`src/rtl/addersub_pipe_pkg.sv`:
```
// Shared op encodings and op-field bit positions for the pipelined adder/subtractor.
package addersub_pipe_pkg;

  // op = {is_slt, signext, addsub}
  localparam int OP_ADDSUB_BIT  = 0;
  localparam int OP_SIGNEXT_BIT = 1;
  localparam int OP_SLT_BIT     = 2;

  localparam logic [2:0] OP_SUBU = 3'b000;
  localparam logic [2:0] OP_ADDU = 3'b001;
  localparam logic [2:0] OP_SUB  = 3'b010;
  localparam logic [2:0] OP_ADD  = 3'b011;
  localparam logic [2:0] OP_SLTU = 3'b100;
  localparam logic [2:0] OP_SLT  = 3'b110;

  // Only signed add/subtract can report a signed overflow.
  function automatic logic op_is_signed_arith(input logic [2:0] o);
    return (o == OP_ADD) || (o == OP_SUB);
  endfunction

endpackage

```
`src/rtl/addersub_seg.sv`:
```
// One carry segment of the split adder: a + (addsub ? b : ~b) + cin.
module addersub_seg #(
  parameter int N = 8
) (
  input  logic [N-1:0] a,
  input  logic [N-1:0] b,
  input  logic         cin,
  input  logic         addsub,
  output logic [N-1:0] sum,
  output logic         cout
);

  logic [N-1:0] b_eff;

  assign b_eff       = addsub ? b : ~b;
  assign {cout, sum} = {1'b0, a} + {1'b0, b_eff} + {{N{1'b0}}, cin};

endmodule

```
`src/rtl/addersub_pipe.sv`:
```
// Multi-lane pipelined add/subtract/set-less-than unit with valid/ready handshake.
// The (WIDTH+1)-bit extended adder is cut into STAGES carry segments; segment k
// is evaluated while loading stage k, and the carry between segments is registered.
// Optional signed-overflow output: define ADDERSUB_PIPE_OVERFLOW_EN.
module addersub_pipe
  import addersub_pipe_pkg::*;
#(
  parameter int WIDTH  = 32,
  parameter int LANES  = 1,
  parameter int STAGES = 1
) (
  input  logic                   clk,
  input  logic                   reset,
  input  logic                   in_valid,
  output logic                   in_ready,
  input  logic [2:0]             op,
  input  logic [LANES*WIDTH-1:0] opA,
  input  logic [LANES*WIDTH-1:0] opB,
  output logic                   out_valid,
  input  logic                   out_ready,
  output logic [LANES*WIDTH-1:0] result,
  output logic [LANES-1:0]       result_slt
`ifdef ADDERSUB_PIPE_OVERFLOW_EN
  ,
  output logic [LANES-1:0]       overflow
`endif
);

  localparam int EW  = WIDTH + 1;
  localparam int SEG = WIDTH / STAGES;

  // Stage registers; sum_q[k] holds valid bits only up to the end of segment k,
  // everything above stays zero so the next segment can simply be OR-ed in.
  logic [STAGES-1:0]                    valid;
  logic [STAGES-1:0][2:0]               op_q;
  logic [STAGES-1:0][LANES-1:0][EW-1:0] a_q, b_q, sum_q;
  logic [STAGES-1:0][LANES-1:0]         c_q;

  // What each stage would load: inputs for stage 0, previous stage otherwise.
  logic [STAGES-1:0]                    src_vld;
  logic [STAGES-1:0][2:0]               src_op;
  logic [STAGES-1:0][LANES-1:0][EW-1:0] src_a, src_b, src_sum, nxt_sum;
  logic [STAGES-1:0][LANES-1:0]         src_c, nxt_c;

  logic [STAGES-1:0] load;

  // Bubble collapse: a stage may load if it or any stage downstream is empty,
  // or the output is being taken this cycle.
  always_comb begin
    logic ld;
    ld   = out_ready;
    load = '0;
    for (int k = STAGES - 1; k >= 0; k--) begin
      ld      = ld || !valid[k];
      load[k] = ld;
    end
  end

  assign in_ready = !reset && load[0];

  assign src_vld[0] = in_valid && in_ready;
  assign src_op[0]  = op;

  for (genvar l = 0; l < LANES; l++) begin : g_in
    assign src_a[0][l]   = {op[OP_SIGNEXT_BIT] & opA[l*WIDTH+WIDTH-1], opA[l*WIDTH +: WIDTH]};
    assign src_b[0][l]   = {op[OP_SIGNEXT_BIT] & opB[l*WIDTH+WIDTH-1], opB[l*WIDTH +: WIDTH]};
    assign src_sum[0][l] = '0;
    // Subtraction is a + ~b + 1, so the first carry-in is the inverse of addsub.
    assign src_c[0][l]   = ~op[OP_ADDSUB_BIT];
  end

  for (genvar k = 1; k < STAGES; k++) begin : g_fwd
    assign src_vld[k] = valid[k-1];
    assign src_op[k]  = op_q[k-1];
    assign src_a[k]   = a_q[k-1];
    assign src_b[k]   = b_q[k-1];
    assign src_sum[k] = sum_q[k-1];
    assign src_c[k]   = c_q[k-1];
  end

  for (genvar k = 0; k < STAGES; k++) begin : g_stage
    localparam int LO = k * SEG;
    localparam int SW = (k == STAGES - 1) ? SEG + 1 : SEG;
    for (genvar l = 0; l < LANES; l++) begin : g_lane
      logic [SW-1:0] seg_s;
      logic [EW-1:0] seg_ext;
      addersub_seg #(.N(SW)) u_seg (
        .a      (src_a[k][l][LO +: SW]),
        .b      (src_b[k][l][LO +: SW]),
        .cin    (src_c[k][l]),
        .addsub (src_op[k][OP_ADDSUB_BIT]),
        .sum    (seg_s),
        .cout   (nxt_c[k][l])
      );
      assign seg_ext        = EW'(seg_s);
      assign nxt_sum[k][l]  = src_sum[k][l] | (seg_ext << LO);
    end
  end

  // Stage registers: valid follows the handshake, data only moves with a valid op.
  always_ff @(posedge clk) begin
    if (reset) begin
      valid <= '0;
      op_q  <= '0;
      a_q   <= '0;
      b_q   <= '0;
      sum_q <= '0;
      c_q   <= '0;
    end else begin
      for (int k = 0; k < STAGES; k++) begin
        if (load[k]) begin
          valid[k] <= src_vld[k];
          if (src_vld[k]) begin
            op_q[k]  <= src_op[k];
            a_q[k]   <= src_a[k];
            b_q[k]   <= src_b[k];
            sum_q[k] <= nxt_sum[k];
            c_q[k]   <= nxt_c[k];
          end
        end
      end
    end
  end

  assign out_valid = valid[STAGES-1];

  for (genvar l = 0; l < LANES; l++) begin : g_out
    assign result[l*WIDTH +: WIDTH] = sum_q[STAGES-1][l][WIDTH-1:0];
    assign result_slt[l]            = sum_q[STAGES-1][l][WIDTH];
`ifdef ADDERSUB_PIPE_OVERFLOW_EN
    // Sign-extended operands make the WIDTH+1 result exact; a mismatch between
    // its top two bits means the WIDTH-bit signed result wrapped.
    assign overflow[l] = op_is_signed_arith(op_q[STAGES-1]) &&
                         (sum_q[STAGES-1][l][WIDTH] ^ sum_q[STAGES-1][l][WIDTH-1]);
`endif
  end

  // Operands and final carry of the last stage have no consumer.
  logic unused_ok;
  assign unused_ok = ^{a_q[STAGES-1], b_q[STAGES-1], c_q[STAGES-1], op_q[STAGES-1]};

endmodule

```
`config.mk`:
```
export PLATFORM = ihp-sg13g2
export DESIGN_NAME = addersub_pipe
export DESIGN_NICKNAME = d
export VERILOG_FILES = /design/src/rtl/addersub_pipe_pkg.sv /design/src/rtl/addersub_seg.sv /design/src/rtl/addersub_pipe.sv
export SDC_FILE = /design/constraint.sdc
export NUM_CORES = 1
export LEC_CHECK = 0
export BUFFER_PORTS_ARGS = -buffer_cell sg13g2_buf_2
export CAP_MARGIN = 0
export CORE_MARGIN = 20
export CORE_UTILIZATION = 60
export CTS_CLUSTER_SIZE = 5
export DETAILED_ROUTE_END_ITERATION = 16
export GPL_ROUTABILITY_DRIVEN = 0
export GPL_TIMING_DRIVEN = 0
export PLACE_DENSITY = 0.85
export SYNTH_ARGS = -nofsm -noshare
export SYNTH_HDL_FRONTEND = slang
export SYNTH_SLANG_ARGS = --single-unit
```
`constraint.sdc`:
```
create_clock -name clk -period 5.9 [get_ports clk]
set_input_delay 0.885 -clock clk [delete_from_list [all_inputs] [get_ports clk]]
set_output_delay 0.885 -clock clk [all_outputs]
set_load 0.02 [all_outputs]
```
`ihp-sg13g2_excerpts/config.mk`:
```
# Excerpt of ihp-sg13g2/config.mk
# The design's config.mk overrides what is set with ?=.
export DONT_USE_CELLS += \
sg13g2_lgcp_1 \
sg13g2_sighold \
sg13g2_slgcp_1 \
sg13g2_dfrbp_2
export MIN_ROUTING_LAYER    ?= Metal2
export MAX_ROUTING_LAYER    ?= Metal5
```
`ihp-sg13g2_excerpts/tech.lef`:
```
# Excerpt of ihp-sg13g2/lef/sg13g2_tech.lef
LAYER Metal2
  TYPE ROUTING ;
  DIRECTION VERTICAL ;
  PITCH 0.48 ;
  WIDTH 0.20 ;
END Metal2
LAYER Metal3
  TYPE ROUTING ;
  DIRECTION HORIZONTAL ;
  PITCH 0.42 ;
  WIDTH 0.20 ;
END Metal3
LAYER Metal4
  TYPE ROUTING ;
  DIRECTION VERTICAL ;
  PITCH 0.48 ;
  WIDTH 0.20 ;
END Metal4
LAYER Metal5
  TYPE ROUTING ;
  DIRECTION HORIZONTAL ;
  PITCH 0.42 ;
  WIDTH 0.20 ;
END Metal5
# Excerpt of ihp-sg13g2/lef/sg13g2_stdcell.lef
SITE CoreSite
  CLASS CORE ;
  SIZE 0.48 BY 3.78 ;
END CoreSite
```
`ihp-sg13g2_excerpts/setRC.tcl`:
```
# Excerpt of ihp-sg13g2/setRC.tcl
# kohm/um and pF/um, for estimates until the routed wires are extracted.
set_layer_rc -layer Metal2 -resistance 2.53519E-03 -capacitance 1.69121E-04
set_layer_rc -layer Metal3 -resistance 1.54329E-03 -capacitance 1.82832E-04
set_layer_rc -layer Metal4 -resistance 6.31424E-04 -capacitance 1.66454E-04
set_layer_rc -layer Metal5 -resistance 6.84051E-04 -capacitance 8.57431E-05
set_wire_rc -signal -resistance 2.07259E-03 -capacitance 1.73072E-04
set_wire_rc -clock -resistance 2.48603E-03 -capacitance 1.44812E-04
```
`ihp-sg13g2_excerpts/cells.lib`:
```
/* Parts of the Liberty data used for synthesis and timing (excerpt, values as in the source).
   Cells: for some kinds of gate, the type with the most total area after synthesis (run 1). Some
   cells of the worst setup path after layout (run 1) are included. Delay tables are given for some
   arcs of that path, cut to the rows and columns near its slews and loads. Where several tables fit
   an arc's edges, the slowest sets its delay; tables that set no delay on this path are left out.
   The other tables are samples, cut to their first index points. Everything else is left out. */
/* ihp-sg13g2/lib/sg13g2_stdcell_typ_1p20V_25C.lib */
library (sg13g2_stdcell_typ_1p20V_25C) {
  delay_model : table_lookup;
  capacitive_load_unit (1,pf);
  leakage_power_unit : "1pW";
  time_unit : "1ns";
  voltage_unit : "1V";
  input_threshold_pct_fall : 50;
  input_threshold_pct_rise : 50;
  nom_temperature : 25;
  nom_voltage : 1.2;
  output_threshold_pct_fall : 50;
  output_threshold_pct_rise : 50;
  slew_lower_threshold_pct_fall : 20;
  slew_lower_threshold_pct_rise : 20;
  slew_upper_threshold_pct_fall : 80;
  slew_upper_threshold_pct_rise : 80;
  operating_conditions (sg13g2_stdcell_typ_1p20V_25C) {
    process : 1;
    temperature : 25;
    voltage : 1.2;
  }
  lu_table_template (TIMING_DELAY_7x7ds1) {
    variable_1 : input_net_transition;
    variable_2 : total_output_net_capacitance;
  }
  power_lut_template (passive_POWER_7x1ds1) {
    variable_1 : input_transition_time;
  }
  cell (sg13g2_a22oi_1) {
    area : 10.8486;
    pin (Y) {
      direction : "output";
      function : "!((A1*A2)+(B1*B2))";
      max_capacitance : 0.3;
      timing () {
        related_pin : "A2";
        timing_sense : negative_unate;
        timing_type : combinational;
        when : "(A1 * B1)";
        cell_fall (TIMING_DELAY_7x7ds1) {
          index_1 ("0.174, 0.3294");
          index_2 ("0.001, 0.0234");
          values ( \
            "0.0991092, 0.213344", \
            "0.128457, 0.267354" \
          );
        }
      }
    }
    pin (A1) {
      direction : "input";
      capacitance : 0.00310361;
    }
    pin (A2) {
      direction : "input";
      capacitance : 0.00309569;
    }
    pin (B1) {
      direction : "input";
      capacitance : 0.00303787;
    }
    pin (B2) {
      direction : "input";
      capacitance : 0.00301539;
    }
  }
  cell (sg13g2_buf_2) {
    area : 9.072;
    pin (X) {
      direction : "output";
      function : "A";
      max_capacitance : 0.6;
      timing () {
        related_pin : "A";
        timing_sense : positive_unate;
        timing_type : combinational;
        cell_rise (TIMING_DELAY_7x7ds1) {
          index_1 ("0.0186, 0.0966, 0.174, 0.3294");
          index_2 ("0.001, 0.0468, 0.078");
          values ( \
            "0.0560683, 0.126202, 0.169967", \
            "0.0935084, 0.164723, 0.20844", \
            "0.117733, 0.190429, 0.234213", \
            "0.152792, 0.229717, 0.272788" \
          );
        }
      }
    }
    pin (A) {
      direction : "input";
      capacitance : 0.00261926;
    }
  }
  cell (sg13g2_dfrbpq_1) {
    area : 48.9888;
    cell_leakage_power : 510.516;
    pin (Q) {
      direction : "output";
      function : "IQ";
      max_capacitance : 0.3;
    }
    pin (CLK) {
      direction : "input";
      capacitance : 0.00276968;
      internal_power () {
        rise_power (passive_POWER_7x1ds1) {
          index_1 ("0.0186, 0.0966, 0.174");
          values ( \
            "0.0110468, 0.0106605, 0.0106869" \
          );
        }
      }
    }
    pin (D) {
      direction : "input";
      capacitance : 0.00141962;
    }
    pin (RESET_B) {
      direction : "input";
      capacitance : 0.00508666;
    }
    ff (IQ,IQN) {
      clear : "RESET_B'";
      clocked_on : "CLK";
      next_state : "D";
    }
  }
  cell (sg13g2_nor2_1) {
    area : 7.2576;
    pin (Y) {
      direction : "output";
      function : "!(A+B)";
      max_capacitance : 0.3;
      timing () {
        related_pin : "A";
        timing_sense : negative_unate;
        timing_type : combinational;
        cell_fall (TIMING_DELAY_7x7ds1) {
          index_1 ("0.174, 0.3294, 0.6408");
          index_2 ("0.001, 0.0234");
          values ( \
            "0.0665129, 0.158645", \
            "0.0866908, 0.21205", \
            "0.113926, 0.290583" \
          );
        }
      }
    }
    pin (A) {
      direction : "input";
      capacitance : 0.00304068;
    }
    pin (B) {
      direction : "input";
      capacitance : 0.00291906;
    }
  }
  cell (sg13g2_nor4_1) {
    area : 10.8864;
    pin (Y) {
      direction : "output";
      function : "!(A+B+C+D)";
      max_capacitance : 0.3;
      timing () {
        related_pin : "A";
        timing_sense : negative_unate;
        timing_type : combinational;
        cell_rise (TIMING_DELAY_7x7ds1) {
          index_1 ("0.0186, 0.0966, 0.174");
          index_2 ("0.001, 0.0234");
          values ( \
            "0.11587, 0.382602", \
            "0.141161, 0.408673", \
            "0.158012, 0.427982" \
          );
        }
      }
      timing () {
        related_pin : "B";
        timing_sense : negative_unate;
        timing_type : combinational;
        cell_fall (TIMING_DELAY_7x7ds1) {
          index_1 ("0.0966, 0.174, 0.3294");
          index_2 ("0.001, 0.0234");
          values ( \
            "0.0628627, 0.130771", \
            "0.0823981, 0.167724", \
            "0.109183, 0.224214" \
          );
        }
      }
    }
    pin (A) {
      direction : "input";
      capacitance : 0.00298675;
    }
    pin (B) {
      direction : "input";
      capacitance : 0.003003;
    }
    pin (C) {
      direction : "input";
      capacitance : 0.00297233;
    }
    pin (D) {
      direction : "input";
      capacitance : 0.00283259;
    }
  }
  cell (sg13g2_o21ai_1) {
    area : 9.072;
    cell_leakage_power : 126.64;
    pin (Y) {
      direction : "output";
      function : "!((A1+A2)*B1)";
      max_capacitance : 0.3;
      timing () {
        related_pin : "A2";
        timing_sense : negative_unate;
        timing_type : combinational;
        cell_rise (TIMING_DELAY_7x7ds1) {
          index_1 ("0.0186, 0.0966");
          index_2 ("0.001, 0.0234");
          values ( \
            "0.0584838, 0.216364", \
            "0.0878974, 0.251992" \
          );
        }
      }
    }
    pin (A1) {
      direction : "input";
      capacitance : 0.00337155;
    }
    pin (A2) {
      direction : "input";
      capacitance : 0.0033406;
    }
    pin (B1) {
      direction : "input";
      capacitance : 0.00320963;
    }
  }
  cell (sg13g2_xnor2_1) {
    area : 14.5152;
    cell_leakage_power : 194.767;
    pin (Y) {
      direction : "output";
      function : "!(A^B)";
      max_capacitance : 0.3;
      timing () {
        related_pin : "A";
        timing_sense : positive_unate;
        timing_type : combinational;
        when : "B";
        cell_fall (TIMING_DELAY_7x7ds1) {
          index_1 ("0.0186, 0.0966, 0.174");
          index_2 ("0.001, 0.0234");
          values ( \
            "0.071193, 0.16795", \
            "0.106734, 0.203694", \
            "0.130174, 0.227612" \
          );
        }
      }
    }
    pin (A) {
      direction : "input";
      capacitance : 0.00562179;
    }
    pin (B) {
      direction : "input";
      capacitance : 0.00508831;
    }
  }
}
```
## Word level (Yosys, flattened, before mapping)

Cells that the tools add are included.

- Register bits after elaboration: 34
- Bits of input ports: 71
- Output and inout port bits: 35
- Word-level logic and storage cells: 15

- Add/subtract/negate cells: 2
- Multiplexer cells: 1
- Bitwise operators: 4
- Reduce and logical (&&, ||, !) cells: 6

Operators with widths:

| operator | number |
|---|---|
| $add 33x1->33 | 1 |
| $add 33x33->33 | 1 |
| $mux 33 | 1 |
| $not 33->33 | 1 |
| $and 1x1->1 | 2 |
| $logic_and 1x1->1 | 2 |
| $logic_not 1->1 | 2 |
| $reduce_and 2->1 | 1 |
| $logic_or 1x1->1 | 1 |
| $not 1->1 | 1 |

## Depth between registers and ports, before layout

Gate-level depths: netlist (run 1).

- Depth after elaboration: 5
- Depth in mapped cells: 18
- Gate-level depth less buffers: 13

## Cells and area by module

A second synthesis (run 1) with hierarchy kept.

- Cells, all modules: 886
- Area, all modules: 10482.5 sq um

By module, submodules not included:

| module | times used | cells an instance | area each (sq um) | seq. area each (sq um) |
|---|---|---|---|---|
| addersub_seg | 1 | 732 | 7285.6 | 0.0 |
| addersub_pipe | 1 | 154 | 3197.0 | 1665.6 |

## Worst setup path before layout (run 1)

No wires, ideal clock.

- Path kind: input port to flip-flop
- Start point: input port opA[12]
- End point: register sum_q[31] (netlist bit)
- Library setup time: 126 ps
- Data arrival time: 2682 ps
- Required time: 5774 ps
- Setup slack: 3092 ps
- Cell stages on the path: 15
- Path buffers: 2
- Cell sequence: buf_16 > xor2_1 > and2_2 > a21o_1 > o21ai_1 > nand3_1 > a21o_1 > a221oi_1 > a221oi_1 > a21o_1 > buf_4 > a221oi_1 > or3_1 > or3_1 > nand3_1

- Word-level cells in the longest chain between the ends: 2

RTL lines:

| item | line | source |
|---|---|---|
| from (decl) | addersub_pipe.sv:17 | `input logic [LANES*WIDTH-1:0] opA,` |
| $add 33x33->33 | addersub_seg.sv:16 | `assign {cout, sum} = {1'b0, a} + {1'b0, b_eff} + {{N{1'b0}}, cin};` |
| $add 33x1->33 | addersub_seg.sv:16 |  |
| to (signal, indexed assignment) | addersub_pipe.sv:117 | `sum_q[k] <= nxt_sum[k];` |
| to (decl) | addersub_pipe.sv:36 | `logic [STAGES-1:0][LANES-1:0][EW-1:0] a_q, b_q, sum_q;` |

No other way between the ends.
A chain may end at the register's enable or synchronous reset.

## Worst setup path after layout (run 1)

- Start point: input port op[0]
- End point: register sum_q[32] (netlist bit)

- Word-level cells in the longest chain between the ends: 3
- Elaborated cells on any way between the ends: 4
- Classes of those cells: add/sub: 2; mux: 1; bitwise: 1

RTL lines:

| item | line | source |
|---|---|---|
| from (decl) | addersub_pipe.sv:16 | `input logic [2:0] op,` |
| $mux 33 | addersub_seg.sv:15 | `assign b_eff = addsub ? b : ~b;` |
| $add 33x33->33 | addersub_seg.sv:16 |  |
| $add 33x1->33 (*) | addersub_seg.sv:16 |  |

Mark *: on every way between the ends. The rest lies on a longest branch, timed or not.

## Cells and area after synthesis (run 1), for the excerpt's cell types

Cells by type:

| cell type | number | area (sq um) |
|---|---|---|
| dfrbpq_1 | 34 | 1665.6 |
| xnor2_1 | 84 | 1219.3 |
| o21ai_1 | 107 | 970.7 |
| nor2_1 | 52 | 377.4 |
| a22oi_1 | 20 | 217.0 |
| buf_2 | 10 | 90.7 |
| nor4_1 | 5 | 54.4 |
| other types (28) | 413 | 4133.2 |
| total | 725 | 8728.3 |

## Slew, load and delay along the final worst setup path (run 1)

Loads are pin plus wire capacitance. Wire resistance can move a delay away from a plain table lookup.

- Path kind: input port to flip-flop
- Input arrival: 0.8850 ns

Arcs:

| cell type | timing arc | edges | input wire delay (ns) | input transition (ns) | fanout | output load (pF) | cell delay (ns) |
|---|---|---|---|---|---|---|---|
| buf_2 | A to X | rise to rise | 0.0000 | 0.0001 | 3 | 0.0122 | 0.0642 |
| buf_4 | A to X | rise to rise | 0.0001 | 0.0347 | 3 | 0.0226 | 0.0971 |
| buf_1 | A to X | rise to rise | 0.0004 | 0.0389 | 8 | 0.0424 | 0.1769 |
| buf_4 | A to X | rise to rise | 0.0006 | 0.1778 | 3 | 0.0200 | 0.1593 |
| buf_1 | A to X | rise to rise | 0.0001 | 0.0431 | 8 | 0.0640 | 0.2384 |
| buf_4 | A to X | rise to rise | 0.0005 | 0.2642 | 3 | 0.0202 | 0.1845 |
| buf_1 | A to X | rise to rise | 0.0001 | 0.0470 | 8 | 0.0519 | 0.2065 |
| buf_4 | A to X | rise to rise | 0.0002 | 0.2160 | 3 | 0.0164 | 0.1673 |
| buf_1 | A to X | rise to rise | 0.0001 | 0.0420 | 8 | 0.0545 | 0.2117 |
| buf_4 | A to X | rise to rise | 0.0004 | 0.2263 | 3 | 0.0223 | 0.1754 |
| buf_1 | A to X | rise to rise | 0.0003 | 0.0470 | 8 | 0.0588 | 0.2260 |
| buf_4 | A to X | rise to rise | 0.0006 | 0.2433 | 3 | 0.0196 | 0.1781 |
| buf_1 | A to X | rise to rise | 0.0001 | 0.0457 | 8 | 0.0392 | 0.1709 |
| buf_2 | A to X | rise to rise | 0.0003 | 0.1647 | 3 | 0.0239 | 0.1510 |
| buf_1 | A to X | rise to rise | 0.0001 | 0.0622 | 8 | 0.0445 | 0.1926 |
| nor2_1 | A to Y | rise to fall | 0.0010 | 0.1860 | 1 | 0.0037 | 0.0796 |
| o21ai_1 | B1 to Y | fall to rise | 0.0000 | 0.0519 | 1 | 0.0054 | 0.0531 |
| o21ai_1 | B1 to Y | rise to fall | 0.0000 | 0.0984 | 1 | 0.0037 | 0.0652 |
| a221oi_1 | B2 to Y | fall to rise | 0.0000 | 0.0497 | 3 | 0.0147 | 0.2414 |
| a22oi_1 | A2 to Y | rise to fall | 0.0002 | 0.2418 | 4 | 0.0153 | 0.1918 |
| nor4_1 | A to Y | fall to rise | 0.0001 | 0.1338 | 1 | 0.0046 | 0.1923 |
| nor4_1 | B to Y | rise to fall | 0.0000 | 0.1428 | 1 | 0.0088 | 0.1017 |
| xnor2_1 | A to Y | fall to fall | 0.0002 | 0.0657 | 1 | 0.0050 | 0.1098 |
| o21ai_1 | A2 to Y | fall to rise | 0.0000 | 0.0659 | 1 | 0.0028 | 0.0889 |

- Data arrival time: 4.6143 ns
- Required time: 6.0024 ns
- Setup slack: 1.3880 ns

==> impl_metrics.xml, run 1 <==
<?xml version="1.0" encoding="UTF-8"?>
<metrics>
  <group name="outcome">
    <metric name="status" unit="">complete, no violations</metric>
  </group>
  <group name="finish">
    <metric name="final_core_utilization" unit="%">70.7</metric>
    <metric name="finish.cell_count_without_fillers" unit="">869</metric>
    <metric name="final_design_area_no_fill" unit="um2">9950</metric>
    <metric name="insertedDiodeCount" unit="">0</metric>
    <metric name="seqCellArea" unit="um2">1670</metric>
    <metric name="multiInputGateArea" unit="um2">6050</metric>
    <metric name="finalNetCount" unit="">936</metric>
    <metric name="fill_cells" unit="">732</metric>
    <metric name="synthToLayoutAreaGrowth" unit="%">13.9</metric>
    <metric name="drive_above_1_share" unit="%">12.9</metric>
  </group>
  <group name="synthesis">
    <metric name="postSynthCellCount" unit="">725</metric>
    <metric name="synth_seq_area_share" unit="%">19.1</metric>
    <metric name="synth_common_cells" unit="">sg13g2_o21ai_1 (107), sg13g2_xnor2_1 (84), sg13g2_a21oi_1 (53), sg13g2_nor2_1 (52), sg13g2_nand2_1 (43)</metric>
    <metric name="cell_variety_after_synth" unit="">35</metric>
    <metric name="synth_top_flop_cell" unit="">sg13g2_dfrbpq_1</metric>
    <metric name="synthesis.area" unit="um2">8730</metric>
    <metric name="share_of_yosys_cell_area_claimed_by_the_top_area_cell_type" unit="%">19.1</metric>
    <metric name="postSynthAreaPerCell" unit="um2">12.0</metric>
    <metric name="synth.area.top_cells" unit="">sg13g2_dfrbpq_1 (19%), sg13g2_xnor2_1 (14%), sg13g2_o21ai_1 (11%)</metric>
    <metric name="yosysWarnings" unit="">1</metric>
    <metric name="ys_ff_latch" unit="">34</metric>
    <metric name="synthDominantAreaCellType" unit="">sg13g2_dfrbpq_1</metric>
    <metric name="synth.most_common_cell" unit="">sg13g2_o21ai_1</metric>
  </group>
  <group name="global_routing">
    <metric name="gr-total-overflow" unit="">0</metric>
    <metric name="grtUsageTotal" unit="%">10.8</metric>
    <metric name="grt_pass1_wl" unit="mm">32.8</metric>
    <metric name="antenna_found_initial" unit="">0</metric>
    <metric name="grt_pass1_vias" unit="">5161</metric>
    <metric name="maximum_number_of_pins_on_one_net_before_global_route_repair" unit="">9</metric>
  </group>
  <group name="setup_path">
    <metric name="crit_path_start_kind" unit="">input pin</metric>
    <metric name="buf_inv_on_cp" unit="">15</metric>
    <metric name="critical_path.cell_chain" unit="">buf_2 -&gt; buf_4 -&gt; buf_1 -&gt; buf_4 -&gt; buf_1 -&gt; buf_4 -&gt; buf_1 -&gt; buf_4 -&gt; buf_1 -&gt; buf_4 -&gt; buf_1 -&gt; buf_4 -&gt; buf_1 -&gt; buf_2 -&gt; buf_1 -&gt; nor2_1 -&gt; o21ai_1 -&gt; o21ai_1 -&gt; a221oi_1 -&gt; a22oi_1 -&gt; nor4_1 -&gt; nor4_1 -&gt; xnor2_1 -&gt; o21ai_1</metric>
    <metric name="worst-r2r-setup-slack" unit="ps">4420</metric>
    <metric name="timing.critical_path.arrival" unit="ps">4610</metric>
    <metric name="critical_path.max_stage_delay" unit="ps">240</metric>
    <metric name="timing.rr.end" unit="">sum_q[18]$_SDFFE_PP0P_</metric>
    <metric name="critical-path-top-delay-family" unit="">buffers and inverters</metric>
    <metric name="timing.critical_path.slowest_stage_cell" unit="">sg13g2_buf_1</metric>
    <metric name="critPathMostFrequentCell" unit="">sg13g2_buf_1</metric>
    <metric name="crit_path_capture_type" unit="">register</metric>
    <metric name="worst_r2r_path_depth" unit="">8</metric>
    <metric name="worst_r2r_startpoint" unit="">out_valid$_SDFFE_PP0P_</metric>
    <metric name="worst_ep_required_time" unit="ps">6000</metric>
    <metric name="criticalPathCategory" unit="">in2reg</metric>
    <metric name="critical_path_fanouts_max" unit="">8</metric>
  </group>
  <group name="floorplanning">
    <metric name="core.rowCount" unit="">31</metric>
    <metric name="nWellTaps" unit="">0</metric>
    <metric name="fp.coreArea" unit="um2">14100</metric>
    <metric name="initial_core_util" unit="%">62.1</metric>
    <metric name="design.portCount" unit="">106</metric>
    <metric name="die_area" unit="um2">25800</metric>
    <metric name="dieHeight" unit="um">161</metric>
    <metric name="fp.dieW" unit="um">161</metric>
  </group>
  <group name="clocking">
    <metric name="clk_latency" unit="ps">230</metric>
    <metric name="postCtsSetupRepairBufs" unit="">0</metric>
    <metric name="cts_tree" unit="">built</metric>
    <metric name="cts-hold-fix-buffers" unit="">0</metric>
    <metric name="clk_root_buffer_cell" unit="">sg13g2_buf_4</metric>
    <metric name="cts_inserted_buffers" unit="">9</metric>
    <metric name="cts_htree_levels" unit="">3</metric>
    <metric name="clk_pin_slew" unit="ps">40</metric>
    <metric name="clock_path_buffers" unit="">2</metric>
    <metric name="cts.repair.resized" unit="">0</metric>
    <metric name="clock-sinks" unit="">34</metric>
  </group>
  <group name="power_and_ir_drop">
    <metric name="fraction_of_power_consumed_by_combinational_cells" unit="%">40.1</metric>
    <metric name="p_sw_share" unit="%">32.0</metric>
    <metric name="power.share.clock" unit="%">14.8</metric>
    <metric name="internal_power" unit="uW">551</metric>
    <metric name="power.density_cell_area" unit="nW/um2">81.5</metric>
    <metric name="static_leakage" unit="nW">309</metric>
    <metric name="p_switching" unit="uW">259</metric>
    <metric name="worst_ir_drop_vdd" unit="V">0.00301</metric>
    <metric name="post_route_total_power" unit="uW">810</metric>
    <metric name="seq_power_share" unit="%">45.2</metric>
  </group>
  <group name="route">
    <metric name="route.final.wire_length" unit="mm">21.2</metric>
    <metric name="viasPerCell" unit="">6.31</metric>
    <metric name="dr_wl_metal4" unit="mm">1.42</metric>
    <metric name="via_total_after_detailed_routing" unit="">5483</metric>
    <metric name="routed_wire_length_per_instance" unit="um">24.4</metric>
    <metric name="metal3RoutedLength" unit="mm">9.07</metric>
    <metric name="drt_pre_antenna_iters" unit="">5</metric>
    <metric name="postRouteAntennaNets" unit="">0</metric>
    <metric name="route.layer.metal2.wl" unit="mm">10.7</metric>
    <metric name="drcViolationCount" unit="">0</metric>
    <metric name="drt_iter0_markers" unit="">403</metric>
  </group>
  <group name="run">
    <metric name="max_cap_violations" unit="">0</metric>
  </group>
  <group name="timing">
    <metric name="postLayoutSetupSlackWorst" unit="ps">1390</metric>
    <metric name="worstMarginPinSlew" unit="ps">312</metric>
    <metric name="max_slew_violation_count" unit="">0</metric>
    <metric name="fin_setup_tns" unit="ps">0</metric>
    <metric name="worst_clock_skew" unit="ps">2.79</metric>
    <metric name="relSlewSlack" unit="%">87.6</metric>
    <metric name="pins_over_their_fanout_limit" unit="">0</metric>
    <metric name="setup_viol_count_final" unit="">0</metric>
    <metric name="finalHoldViolations" unit="">0</metric>
    <metric name="fin_hold_ws" unit="ps">296</metric>
    <metric name="clock.fmax" unit="GHz">0.222</metric>
    <metric name="final.min_clock_period" unit="ps">4510</metric>
    <metric name="final_min_period_over_clock_period" unit="%">76.5</metric>
    <metric name="unrepaired_setup_endpoints_after_global_routing" unit="">false</metric>
  </group>
  <group name="placed_design">
    <metric name="dpl.hpwl" unit="mm">17.8</metric>
    <metric name="placed_cell_area" unit="um2">9780</metric>
    <metric name="portbufs" unit="">65</metric>
    <metric name="dpl.cell_count" unit="">854</metric>
    <metric name="dpl_worst_slack" unit="ps">1200</metric>
  </group>
  <group name="min_path">
    <metric name="timing.hold.worst_path_depth" unit="">2</metric>
    <metric name="min_delay_worst_endpoint" unit="">sum_q[28]$_SDFFE_PP0P_</metric>
    <metric name="hold_path_startpoint" unit="">sum_q[28]$_SDFFE_PP0P_</metric>
    <metric name="timing.hold.worst.class" unit="">reg2reg</metric>
  </group>
</metrics>
[worst min-delay path, cell delays in order (launching register included)]
cell	delay, ps
sg13g2_dfrbpq_1	180
sg13g2_nand3b_1	50
sg13g2_o21ai_1	40
[registers in the layout, indices dropped and copies added, names as in the netlist]
register	cells
sum_q	33
out_valid	1
[cells in the final DEF, fill, tap and decap left out, types with 34 or more instances in the layout]
cell type          n
sg13g2_o21ai_1   107
sg13g2_dfrbpq_1   34
sg13g2_nor2_1     52
sg13g2_buf_1      68
sg13g2_tiehi      34
sg13g2_a21oi_1    53
sg13g2_buf_2      75
sg13g2_xnor2_1    84
sg13g2_nand2_1    43
sg13g2_inv_1      42
[logic make-up after synthesis]
family	synth area share, %
and+or+nand+nor	29.0
AOI/OAI and AO/OA	23.7
buffers and inverters	11.5
xor gates and xnor gates	15.5
DFF	19.1
muxes	1.27
other	0.0831
[power groups by stage]
stage,logic (mW),registers [mW],clock network (mW)
finish,0.325,0.366,0.120
global route,0.352,0.368,0.133
CTS,0.321,0.366,0.123
detailed placement,0.320,0.370,0
global placement,0.303,0.369,0
floorplan,0.211,0.385,0
[metal layers]
metal / share of wire [%] / vias up / track usage, %
Metal1: - / 2756 / -
Metal2: 51 / 2457 / 28.4
Metal3: 43 / 270 / 16.1
Metal4: 6.7 / 0 / 0.264
Metal5: 0 / - / 0
[cell type report]
type	instances	share of cell area, %
Multi-Input combinational cell	583	60.9
Sequential cell	34	16.7
Timing Repair Buffer	96	8.19
Buffer	71	8.10
Tie cell	34	2.48
Inverter	36	1.97
Clock buffer	9	1.31
Clock inverter	6	0.328
[worst max-delay path by stage]
stage	from	to	depth (start not counted)
floorplan	opA[12]	sum_q[31]$_SDFFE_PP0P_	15
finish	op[0]	sum_q[32]$_SDFFE_PP0P_	24
detailed placement	op[0]	sum_q[31]$_SDFFE_PP0P_	23
global route	op[0]	sum_q[32]$_SDFFE_PP0P_	24
global placement	op[0]	sum_q[31]$_SDFFE_PP0P_	16
CTS	op[0]	sum_q[31]$_SDFFE_PP0P_	23
Power figures use the tool's default switching activity.
==> run 2, diff against run 1 <==
--- a/config.mk
+++ b/config.mk
@@ -5,15 +5,16 @@
 export SDC_FILE = /design/constraint.sdc
 export NUM_CORES = 1
 export LEC_CHECK = 0
+export ABC_AREA = 1
 export BUFFER_PORTS_ARGS = -buffer_cell sg13g2_buf_2
 export CAP_MARGIN = 0
 export CORE_MARGIN = 20
-export CORE_UTILIZATION = 60
+export CORE_UTILIZATION = 55
 export CTS_CLUSTER_SIZE = 5
 export DETAILED_ROUTE_END_ITERATION = 16
 export GPL_ROUTABILITY_DRIVEN = 0
 export GPL_TIMING_DRIVEN = 0
-export PLACE_DENSITY = 0.85
+export PLACE_DENSITY = 0.83
 export SYNTH_ARGS = -nofsm -noshare
 export SYNTH_HDL_FRONTEND = slang
 export SYNTH_SLANG_ARGS = --single-unit
==> constraint.sdc (replaced) <==
create_clock -name clk -period 4.21 [get_ports clk]
set_input_delay 0.6315 -clock clk [delete_from_list [all_inputs] [get_ports clk]]
set_output_delay 0.6315 -clock clk [all_outputs]
set_load 0.02 [all_outputs]
==> impl_metrics.xml, run 2 <==
<?xml version="1.0" encoding="UTF-8"?>
<metrics>
  <group name="outcome">
    <metric name="status" unit="">complete, no violations</metric>
  </group>
  <group name="floorplanning">
    <metric name="core.rowCount" unit="">26</metric>
    <metric name="initial_core_util" unit="%">57.3</metric>
    <metric name="nWellTaps" unit="">0</metric>
    <metric name="dieHeight" unit="um">142</metric>
    <metric name="die_area" unit="um2">20100</metric>
    <metric name="fp.coreArea" unit="um2">9950</metric>
    <metric name="fp.dieW" unit="um">142</metric>
    <metric name="design.portCount" unit="">106</metric>
  </group>
  <group name="route">
    <metric name="via_total_after_detailed_routing" unit="">3204</metric>
    <metric name="drt_pre_antenna_iters" unit="">4</metric>
    <metric name="route.final.wire_length" unit="mm">12.5</metric>
    <metric name="postRouteAntennaNets" unit="">0</metric>
    <metric name="routed_wire_length_per_instance" unit="um">19.2</metric>
    <metric name="drcViolationCount" unit="">0</metric>
    <metric name="viasPerCell" unit="">4.94</metric>
    <metric name="drt_iter0_markers" unit="">92</metric>
  </group>
  <group name="global_routing">
    <metric name="grt_pass1_wl" unit="mm">19.7</metric>
    <metric name="grt_pass1_vias" unit="">3234</metric>
    <metric name="antenna_found_initial" unit="">0</metric>
    <metric name="gr-total-overflow" unit="">0</metric>
    <metric name="maximum_number_of_pins_on_one_net_before_global_route_repair" unit="">9</metric>
    <metric name="grtUsageTotal" unit="%">8.57</metric>
  </group>
  <group name="clocking">
    <metric name="postCtsSetupRepairBufs" unit="">0</metric>
    <metric name="cts_inserted_buffers" unit="">9</metric>
    <metric name="clock-sinks" unit="">34</metric>
    <metric name="cts_htree_levels" unit="">3</metric>
    <metric name="cts.repair.resized" unit="">0</metric>
    <metric name="clk_latency" unit="ps">210</metric>
    <metric name="clk_pin_slew" unit="ps">40</metric>
    <metric name="clock_path_buffers" unit="">2</metric>
    <metric name="clk_root_buffer_cell" unit="">sg13g2_buf_4</metric>
    <metric name="cts_tree" unit="">built</metric>
    <metric name="cts-hold-fix-buffers" unit="">0</metric>
  </group>
  <group name="timing">
    <metric name="relSlewSlack" unit="%">89.5</metric>
    <metric name="fin_setup_tns" unit="ps">0</metric>
    <metric name="pins_over_their_fanout_limit" unit="">0</metric>
    <metric name="setup_viol_count_final" unit="">0</metric>
    <metric name="postLayoutSetupSlackWorst" unit="ps">1270</metric>
    <metric name="worstMarginPinSlew" unit="ps">264</metric>
    <metric name="final_min_period_over_clock_period" unit="%">69.9</metric>
    <metric name="clock.fmax" unit="GHz">0.340</metric>
    <metric name="unrepaired_setup_endpoints_after_global_routing" unit="">false</metric>
    <metric name="worst_clock_skew" unit="ps">3.31</metric>
    <metric name="finalHoldViolations" unit="">0</metric>
    <metric name="final.min_clock_period" unit="ps">2940</metric>
    <metric name="max_slew_violation_count" unit="">0</metric>
  </group>
  <group name="synthesis">
    <metric name="synth-simple-area-share" unit="%">27.3</metric>
    <metric name="synth_xor_xnor_area_share" unit="%">15.8</metric>
    <metric name="synthesis.area" unit="um2">5710</metric>
    <metric name="ys_ff_latch" unit="">34</metric>
    <metric name="synth.most_common_cell" unit="">sg13g2_inv_1</metric>
    <metric name="synth_compound_area_share" unit="%">16.9</metric>
    <metric name="cell_variety_after_synth" unit="">27</metric>
    <metric name="synth_mux_area_share" unit="%">0</metric>
    <metric name="synth_top_flop_cell" unit="">sg13g2_dfrbpq_1</metric>
    <metric name="synth_comb_area_leader" unit="">simple AND/OR/NAND/NOR gates</metric>
    <metric name="synthDominantAreaCellType" unit="">sg13g2_dfrbpq_1</metric>
    <metric name="share_of_yosys_cell_area_claimed_by_the_top_area_cell_type" unit="%">29.2</metric>
    <metric name="synth_seq_area_share" unit="%">29.2</metric>
    <metric name="postSynthAreaPerCell" unit="um2">11.8</metric>
    <metric name="synth_common_cells" unit="">sg13g2_inv_1 (83), sg13g2_a21oi_1 (80), sg13g2_nor2_1 (67), sg13g2_xnor2_1 (50), sg13g2_nand2_1 (49)</metric>
    <metric name="synth.area.top_cells" unit="">sg13g2_dfrbpq_1 (29%), sg13g2_a21oi_1 (13%), sg13g2_xnor2_1 (13%)</metric>
    <metric name="postSynthCellCount" unit="">484</metric>
    <metric name="yosysWarnings" unit="">1</metric>
  </group>
  <group name="finish">
    <metric name="final_common_cell" unit="">sg13g2_buf_2</metric>
    <metric name="final_core_utilization" unit="%">71.7</metric>
    <metric name="commonest_non_fill_non_tap_cells_in_the_layout" unit="">sg13g2_buf_2 (104), sg13g2_inv_1 (89), sg13g2_a21oi_1 (80)</metric>
    <metric name="synthToLayoutAreaGrowth" unit="%">25.1</metric>
    <metric name="drive_above_1_share" unit="%">23.9</metric>
    <metric name="finalNetCount" unit="">715</metric>
    <metric name="fill_cells" unit="">538</metric>
    <metric name="finish.cell_count_without_fillers" unit="">648</metric>
    <metric name="insertedDiodeCount" unit="">0</metric>
    <metric name="register_with_the_most_flip_flops" unit="">sum_q</metric>
    <metric name="largest_register_ff_count" unit="">33</metric>
  </group>
  <group name="min_path">
    <metric name="timing.hold.worst.class" unit="">reg2reg</metric>
  </group>
  <group name="setup_path">
    <metric name="timing.rr.end" unit="">sum_q[27]$_SDFFE_PP0P_</metric>
    <metric name="crit_path_start_kind" unit="">input pin</metric>
    <metric name="critPathMostFrequentCell" unit="">sg13g2_nand2_2</metric>
    <metric name="worst_r2r_startpoint" unit="">out_valid$_SDFFE_PP0P_</metric>
    <metric name="endpoint" unit="">sum_q[31]$_SDFFE_PP0P_</metric>
    <metric name="criticalPathCategory" unit="">in2reg</metric>
    <metric name="critical_path_fanouts_max" unit="">8</metric>
    <metric name="critical_path.max_stage_delay" unit="ps">260</metric>
    <metric name="crit_path_capture_type" unit="">register</metric>
    <metric name="worst_r2r_path_depth" unit="">8</metric>
    <metric name="timing.critical_path.slowest_stage_cell" unit="">sg13g2_buf_1</metric>
    <metric name="timing.critical_path.arrival" unit="ps">3040</metric>
    <metric name="setup.worst_path.start" unit="">op[0]</metric>
    <metric name="critical_path.cell_chain" unit="">buf_16 -&gt; buf_8 -&gt; buf_1 -&gt; buf_2 -&gt; buf_1 -&gt; buf_1 -&gt; buf_1 -&gt; xnor2_1 -&gt; nand2_1 -&gt; inv_1 -&gt; nor2_1 -&gt; inv_1 -&gt; nor3_1 -&gt; nand3_1 -&gt; nand2_2 -&gt; nand2_1 -&gt; nand2_2 -&gt; nand2_2 -&gt; nand2_2 -&gt; nand2_2 -&gt; nand2_1 -&gt; nand2_2 -&gt; nand2_2 -&gt; a21oi_2</metric>
    <metric name="worst-r2r-setup-slack" unit="ps">2920</metric>
    <metric name="worst_ep_required_time" unit="ps">4310</metric>
  </group>
  <group name="power_and_ir_drop">
    <metric name="static_leakage" unit="nW">211</metric>
    <metric name="power.density_cell_area" unit="nW/um2">136</metric>
    <metric name="worst_ir_drop_vdd" unit="V">0.00137</metric>
  </group>
  <group name="placed_design">
    <metric name="dpl.hpwl" unit="mm">10.9</metric>
    <metric name="dpl_worst_slack" unit="ps">1030</metric>
    <metric name="dpl.cell_count" unit="">633</metric>
    <metric name="portbufs" unit="">103</metric>
  </group>
  <group name="run">
    <metric name="max_cap_violations" unit="">0</metric>
  </group>
</metrics>
[run 2: cell count changes after synthesis, sizes merged, moves of 16 or more]
cell    change
nor3       -20
xnor2      -34
nand3b     -31
nand2      +40
o21ai      -90
a22oi      -20
a21oi      +30
buf        -56
nand3      -17
nor2       +16
inv        +48
[run 2: worst max-delay path, delay by kind of cell]
kind            cells  cell delay (ps)
compound gates      1               50
xor+xnor            1              140
buf+inv             9             1340
simple gates       13              890
[run 2: routing by layer]
| metal | wire, um | global-route usage (%) |
|---|---|---|
| Metal5 | 0 | 0 |
| Metal4 | 216 | 0 |
| Metal3 | 4790 | 12.3 |
| Metal2 | 7470 | 23.3 |
[run 2: worst min-delay path by stage]
| stage | cells after the start | startpoint | to | slack [ps] |
|---|---|---|---|---|
| after floorplan | 2 | sum_q[0]$_SDFFE_PP0P_ | sum_q[0]$_SDFFE_PP0P_ | 330 |
| after global placement | 2 | sum_q[0]$_SDFFE_PP0P_ | sum_q[0]$_SDFFE_PP0P_ | 280 |
| after detailed placement | 2 | sum_q[11]$_SDFFE_PP0P_ | sum_q[11]$_SDFFE_PP0P_ | 300 |
| after CTS | 2 | sum_q[9]$_SDFFE_PP0P_ | sum_q[9]$_SDFFE_PP0P_ | 310 |
| after global routing | 2 | sum_q[26]$_SDFFE_PP0P_ | sum_q[26]$_SDFFE_PP0P_ | 320 |
| final | 2 | sum_q[26]$_SDFFE_PP0P_ | sum_q[26]$_SDFFE_PP0P_ | 310 |
[run 2: logic make-up after synthesis]
group / after synthesis
AO/OA/AOI/OAI: 103
XOR/XNOR: 62
buffers and inverters: 97
flip-flops: 34
other: 1
AND/OR/NAND/NOR: 187
[run 2: cell type report]
| class | instances | area, um2 | share of cell area [%] |
|---|---|---|---|
| Inverter | 84 | 463 | 6.48 |
| Sequential cell | 34 | 1670 | 23.3 |
| Clock buffer | 9 | 131 | 1.83 |
| Multi-Input combinational cell | 352 | 3420 | 47.9 |
| Clock inverter | 6 | 32.7 | 0.458 |
| Buffer | 13 | 151 | 2.11 |
| Timing Repair Buffer | 116 | 1030 | 14.4 |
| Tie cell | 34 | 247 | 3.46 |
[run 2: where the power goes]
part | total (mW) | switching (mW) | internal (mW)
clock | 0.161 | 0.0781 | 0.0826
combinational | 0.317 | 0.186 | 0.131
sequential | 0.494 | 0.0125 | 0.482
[run 2: per-stage QoR]
step | area (um2) | hold WS (ps) | total power [mW]
after global placement | 6880 | 284 | 0.799
after detailed placement | 6970 | 301 | 0.815
after floorplan | 5950 | 333 | 0.715
final | 7140 | 312 | 0.972
after global routing | 7140 | 325 | 1.03
after CTS | 7140 | 314 | 0.977
==> run 3, diff against run 2 <==
==> constraint.sdc (replaced) <==
create_clock -name clk -period 2.8 [get_ports clk]
set_input_delay 0.42 -clock clk [delete_from_list [all_inputs] [get_ports clk]]
set_output_delay 0.42 -clock clk [all_outputs]
set_load 0.02 [all_outputs]
==> impl_metrics.xml, run 3 (synthesis results as in run 2) <==
<?xml version="1.0" encoding="UTF-8"?>
<metrics>
  <group name="power_and_ir_drop">
    <metric name="post_route_total_power" unit="mW">1.46</metric>
    <metric name="static_leakage" unit="nW">211</metric>
    <metric name="worst_ir_drop_vdd" unit="V">0.00206</metric>
    <metric name="power.density_cell_area" unit="nW/um2">205</metric>
  </group>
  <group name="floorplanning">
    <metric name="fp.dieW" unit="um">142</metric>
    <metric name="fp.coreArea" unit="um2">9950</metric>
    <metric name="design.portCount" unit="">106</metric>
    <metric name="die_area" unit="um2">20100</metric>
    <metric name="initial_core_util" unit="%">57.3</metric>
    <metric name="nWellTaps" unit="">0</metric>
    <metric name="core.rowCount" unit="">26</metric>
    <metric name="dieHeight" unit="um">142</metric>
  </group>
  <group name="setup_path">
    <metric name="criticalPathCategory" unit="">in2reg</metric>
    <metric name="timing.critical_path.arrival" unit="ps">2650</metric>
    <metric name="worst_r2r_path_depth" unit="">8</metric>
    <metric name="worst_ep_required_time" unit="ps">2890</metric>
    <metric name="worst_r2r_startpoint" unit="">out_valid$_SDFFE_PP0P_</metric>
    <metric name="crit_path_capture_type" unit="">register</metric>
    <metric name="timing.critical_path.slowest_stage_cell" unit="">sg13g2_buf_1</metric>
    <metric name="crit_path_start_kind" unit="">input pin</metric>
    <metric name="worst-r2r-setup-slack" unit="ps">1510</metric>
    <metric name="timing.rr.end" unit="">sum_q[27]$_SDFFE_PP0P_</metric>
    <metric name="critPathMostFrequentCell" unit="">sg13g2_nand2_2</metric>
    <metric name="critical_path.max_stage_delay" unit="ps">220</metric>
    <metric name="critical_path_fanouts_max" unit="">8</metric>
  </group>
  <group name="clocking">
    <metric name="clock-sinks" unit="">34</metric>
    <metric name="clk_pin_slew" unit="ps">40</metric>
    <metric name="cts_htree_levels" unit="">3</metric>
    <metric name="cts-hold-fix-buffers" unit="">0</metric>
    <metric name="clock_path_buffers" unit="">2</metric>
    <metric name="cts_tree" unit="">built</metric>
    <metric name="clk_latency" unit="ps">210</metric>
    <metric name="clk_root_buffer_cell" unit="">sg13g2_buf_4</metric>
    <metric name="cts_inserted_buffers" unit="">9</metric>
  </group>
  <group name="route">
    <metric name="via_total_after_detailed_routing" unit="">3216</metric>
    <metric name="postRouteAntennaNets" unit="">0</metric>
    <metric name="drt_pre_antenna_iters" unit="">4</metric>
    <metric name="route.final.wire_length" unit="mm">12.5</metric>
    <metric name="viasPerCell" unit="">4.96</metric>
    <metric name="drt_iter0_markers" unit="">90</metric>
    <metric name="routed_wire_length_per_instance" unit="um">19.3</metric>
    <metric name="drcViolationCount" unit="">0</metric>
  </group>
  <group name="timing">
    <metric name="setup_viol_count_final" unit="">0</metric>
    <metric name="clock.fmax" unit="GHz">0.390</metric>
    <metric name="worstMarginPinSlew" unit="ps">244</metric>
    <metric name="unrepaired_setup_endpoints_after_global_routing" unit="">false</metric>
    <metric name="worst_clock_skew" unit="ps">3.31</metric>
    <metric name="fin_hold_ws" unit="ps">312</metric>
    <metric name="final_min_period_over_clock_period" unit="%">91.6</metric>
    <metric name="final.min_clock_period" unit="ps">2570</metric>
    <metric name="finalHoldViolations" unit="">0</metric>
    <metric name="pins_over_their_fanout_limit" unit="">0</metric>
    <metric name="max_slew_violation_count" unit="">0</metric>
    <metric name="relSlewSlack" unit="%">90.3</metric>
  </group>
  <group name="run">
    <metric name="max_cap_violations" unit="">0</metric>
  </group>
  <group name="global_routing">
    <metric name="maximum_number_of_pins_on_one_net_before_global_route_repair" unit="">9</metric>
    <metric name="gr-total-overflow" unit="">0</metric>
    <metric name="grt_pass1_wl" unit="mm">19.7</metric>
    <metric name="antenna_found_initial" unit="">0</metric>
    <metric name="grt_pass1_vias" unit="">3234</metric>
    <metric name="grtUsageTotal" unit="%">8.57</metric>
  </group>
  <group name="min_path">
    <metric name="timing.hold.worst_path_depth" unit="">2</metric>
    <metric name="hold_path_startpoint" unit="">sum_q[26]$_SDFFE_PP0P_</metric>
    <metric name="timing.hold.worst.class" unit="">reg2reg</metric>
    <metric name="min_delay_worst_endpoint" unit="">sum_q[26]$_SDFFE_PP0P_</metric>
  </group>
  <group name="finish">
    <metric name="synthToLayoutAreaGrowth" unit="%">25.2</metric>
    <metric name="commonest_non_fill_non_tap_cells_in_the_layout" unit="">sg13g2_buf_2 (106), sg13g2_inv_1 (89), sg13g2_a21oi_1 (80)</metric>
    <metric name="insertedDiodeCount" unit="">0</metric>
    <metric name="final_core_utilization" unit="%">71.7</metric>
    <metric name="finalNetCount" unit="">715</metric>
    <metric name="fill_cells" unit="">538</metric>
    <metric name="register_with_the_most_flip_flops" unit="">sum_q</metric>
    <metric name="drive_above_1_share" unit="%">24.2</metric>
    <metric name="largest_register_ff_count" unit="">33</metric>
    <metric name="final_common_cell" unit="">sg13g2_buf_2</metric>
  </group>
  <group name="outcome">
    <metric name="status" unit="">complete, no violations</metric>
  </group>
  <group name="placed_design">
    <metric name="dpl.hpwl" unit="mm">10.9</metric>
    <metric name="portbufs" unit="">103</metric>
  </group>
</metrics>
## run 3: how the worst max path moves through the flow
stage / start / endpoint / slack (ps) / cells after the start
after floorplan: op[0] / sum_q[31]$_SDFFE_PP0P_ / 540 / 31
after global placement: opB[1] / sum_q[32]$_SDFFE_PP0P_ / 320 / 33
final: op[0] / sum_q[32]$_SDFFE_PP0P_ / 230 / 32
after CTS: op[0] / sum_q[31]$_SDFFE_PP0P_ / 50 / 24
after detailed placement: op[0] / sum_q[31]$_SDFFE_PP0P_ / -170 / 24
after global routing: op[0] / sum_q[32]$_SDFFE_PP0P_ / 10 / 32
## run 3: per-stage QoR
stage | cell area [um2] | cells | setup slack, ps | TNS (ps)
after floorplan | 5950 | 517 | 540 | 0
after global placement | 6880 | 620 | 320 | 0
after detailed placement | 6970 | 633 | -170 | -399
after CTS | 7140 | 648 | 52.9 | 0
after global routing | 7140 | 648 | 12.0 | 0
final | 7140 | 648 | 235 | 0
## run 3: repair_timing
action	4_1_cts	5_1_grt
endpoints found under the setup margin	0	4
setup buffers	0	0
gates resized for setup	0	2
## run 3: area by class of cell
cell class                      instances  area (um2)  share of cell area (%)
Sequential cell                        34        1670                    23.3
Clock buffer                            9         131                    1.83
Clock inverter                          6        32.7                   0.457
Tie cell                               34         247                    3.46
Timing Repair Buffer                  116        1030                    14.5
Buffer                                 13         151                    2.11
Inverter                               84         463                    6.48
Multi-Input combinational cell        352        3420                    47.9
## run 3: worst max-delay path, delay by kind of cell
| family | cells | cell delay (ps) |
|---|---|---|
| AOI/OAI and AO/OA | 1 | 60 |
| buffers and inverters | 5 | 470 |
| and+or+nand+nor | 25 | 1530 |
| xor gates and xnor gates | 1 | 160 |
## run 3: where the power goes
group	switching, mW	internal, mW	total [mW]
clock network	0.118	0.124	0.242
registers	0.0187	0.724	0.743
logic	0.279	0.197	0.477
total	0.416	1.05	1.46
## run 3: layer usage
layer	wire length, um	share of wire [%]	GRT usage [%]
Metal5	0	0	0
Metal4	199	1.6	0
Metal3	4810	39	12.3
Metal2	7480	60	23.3
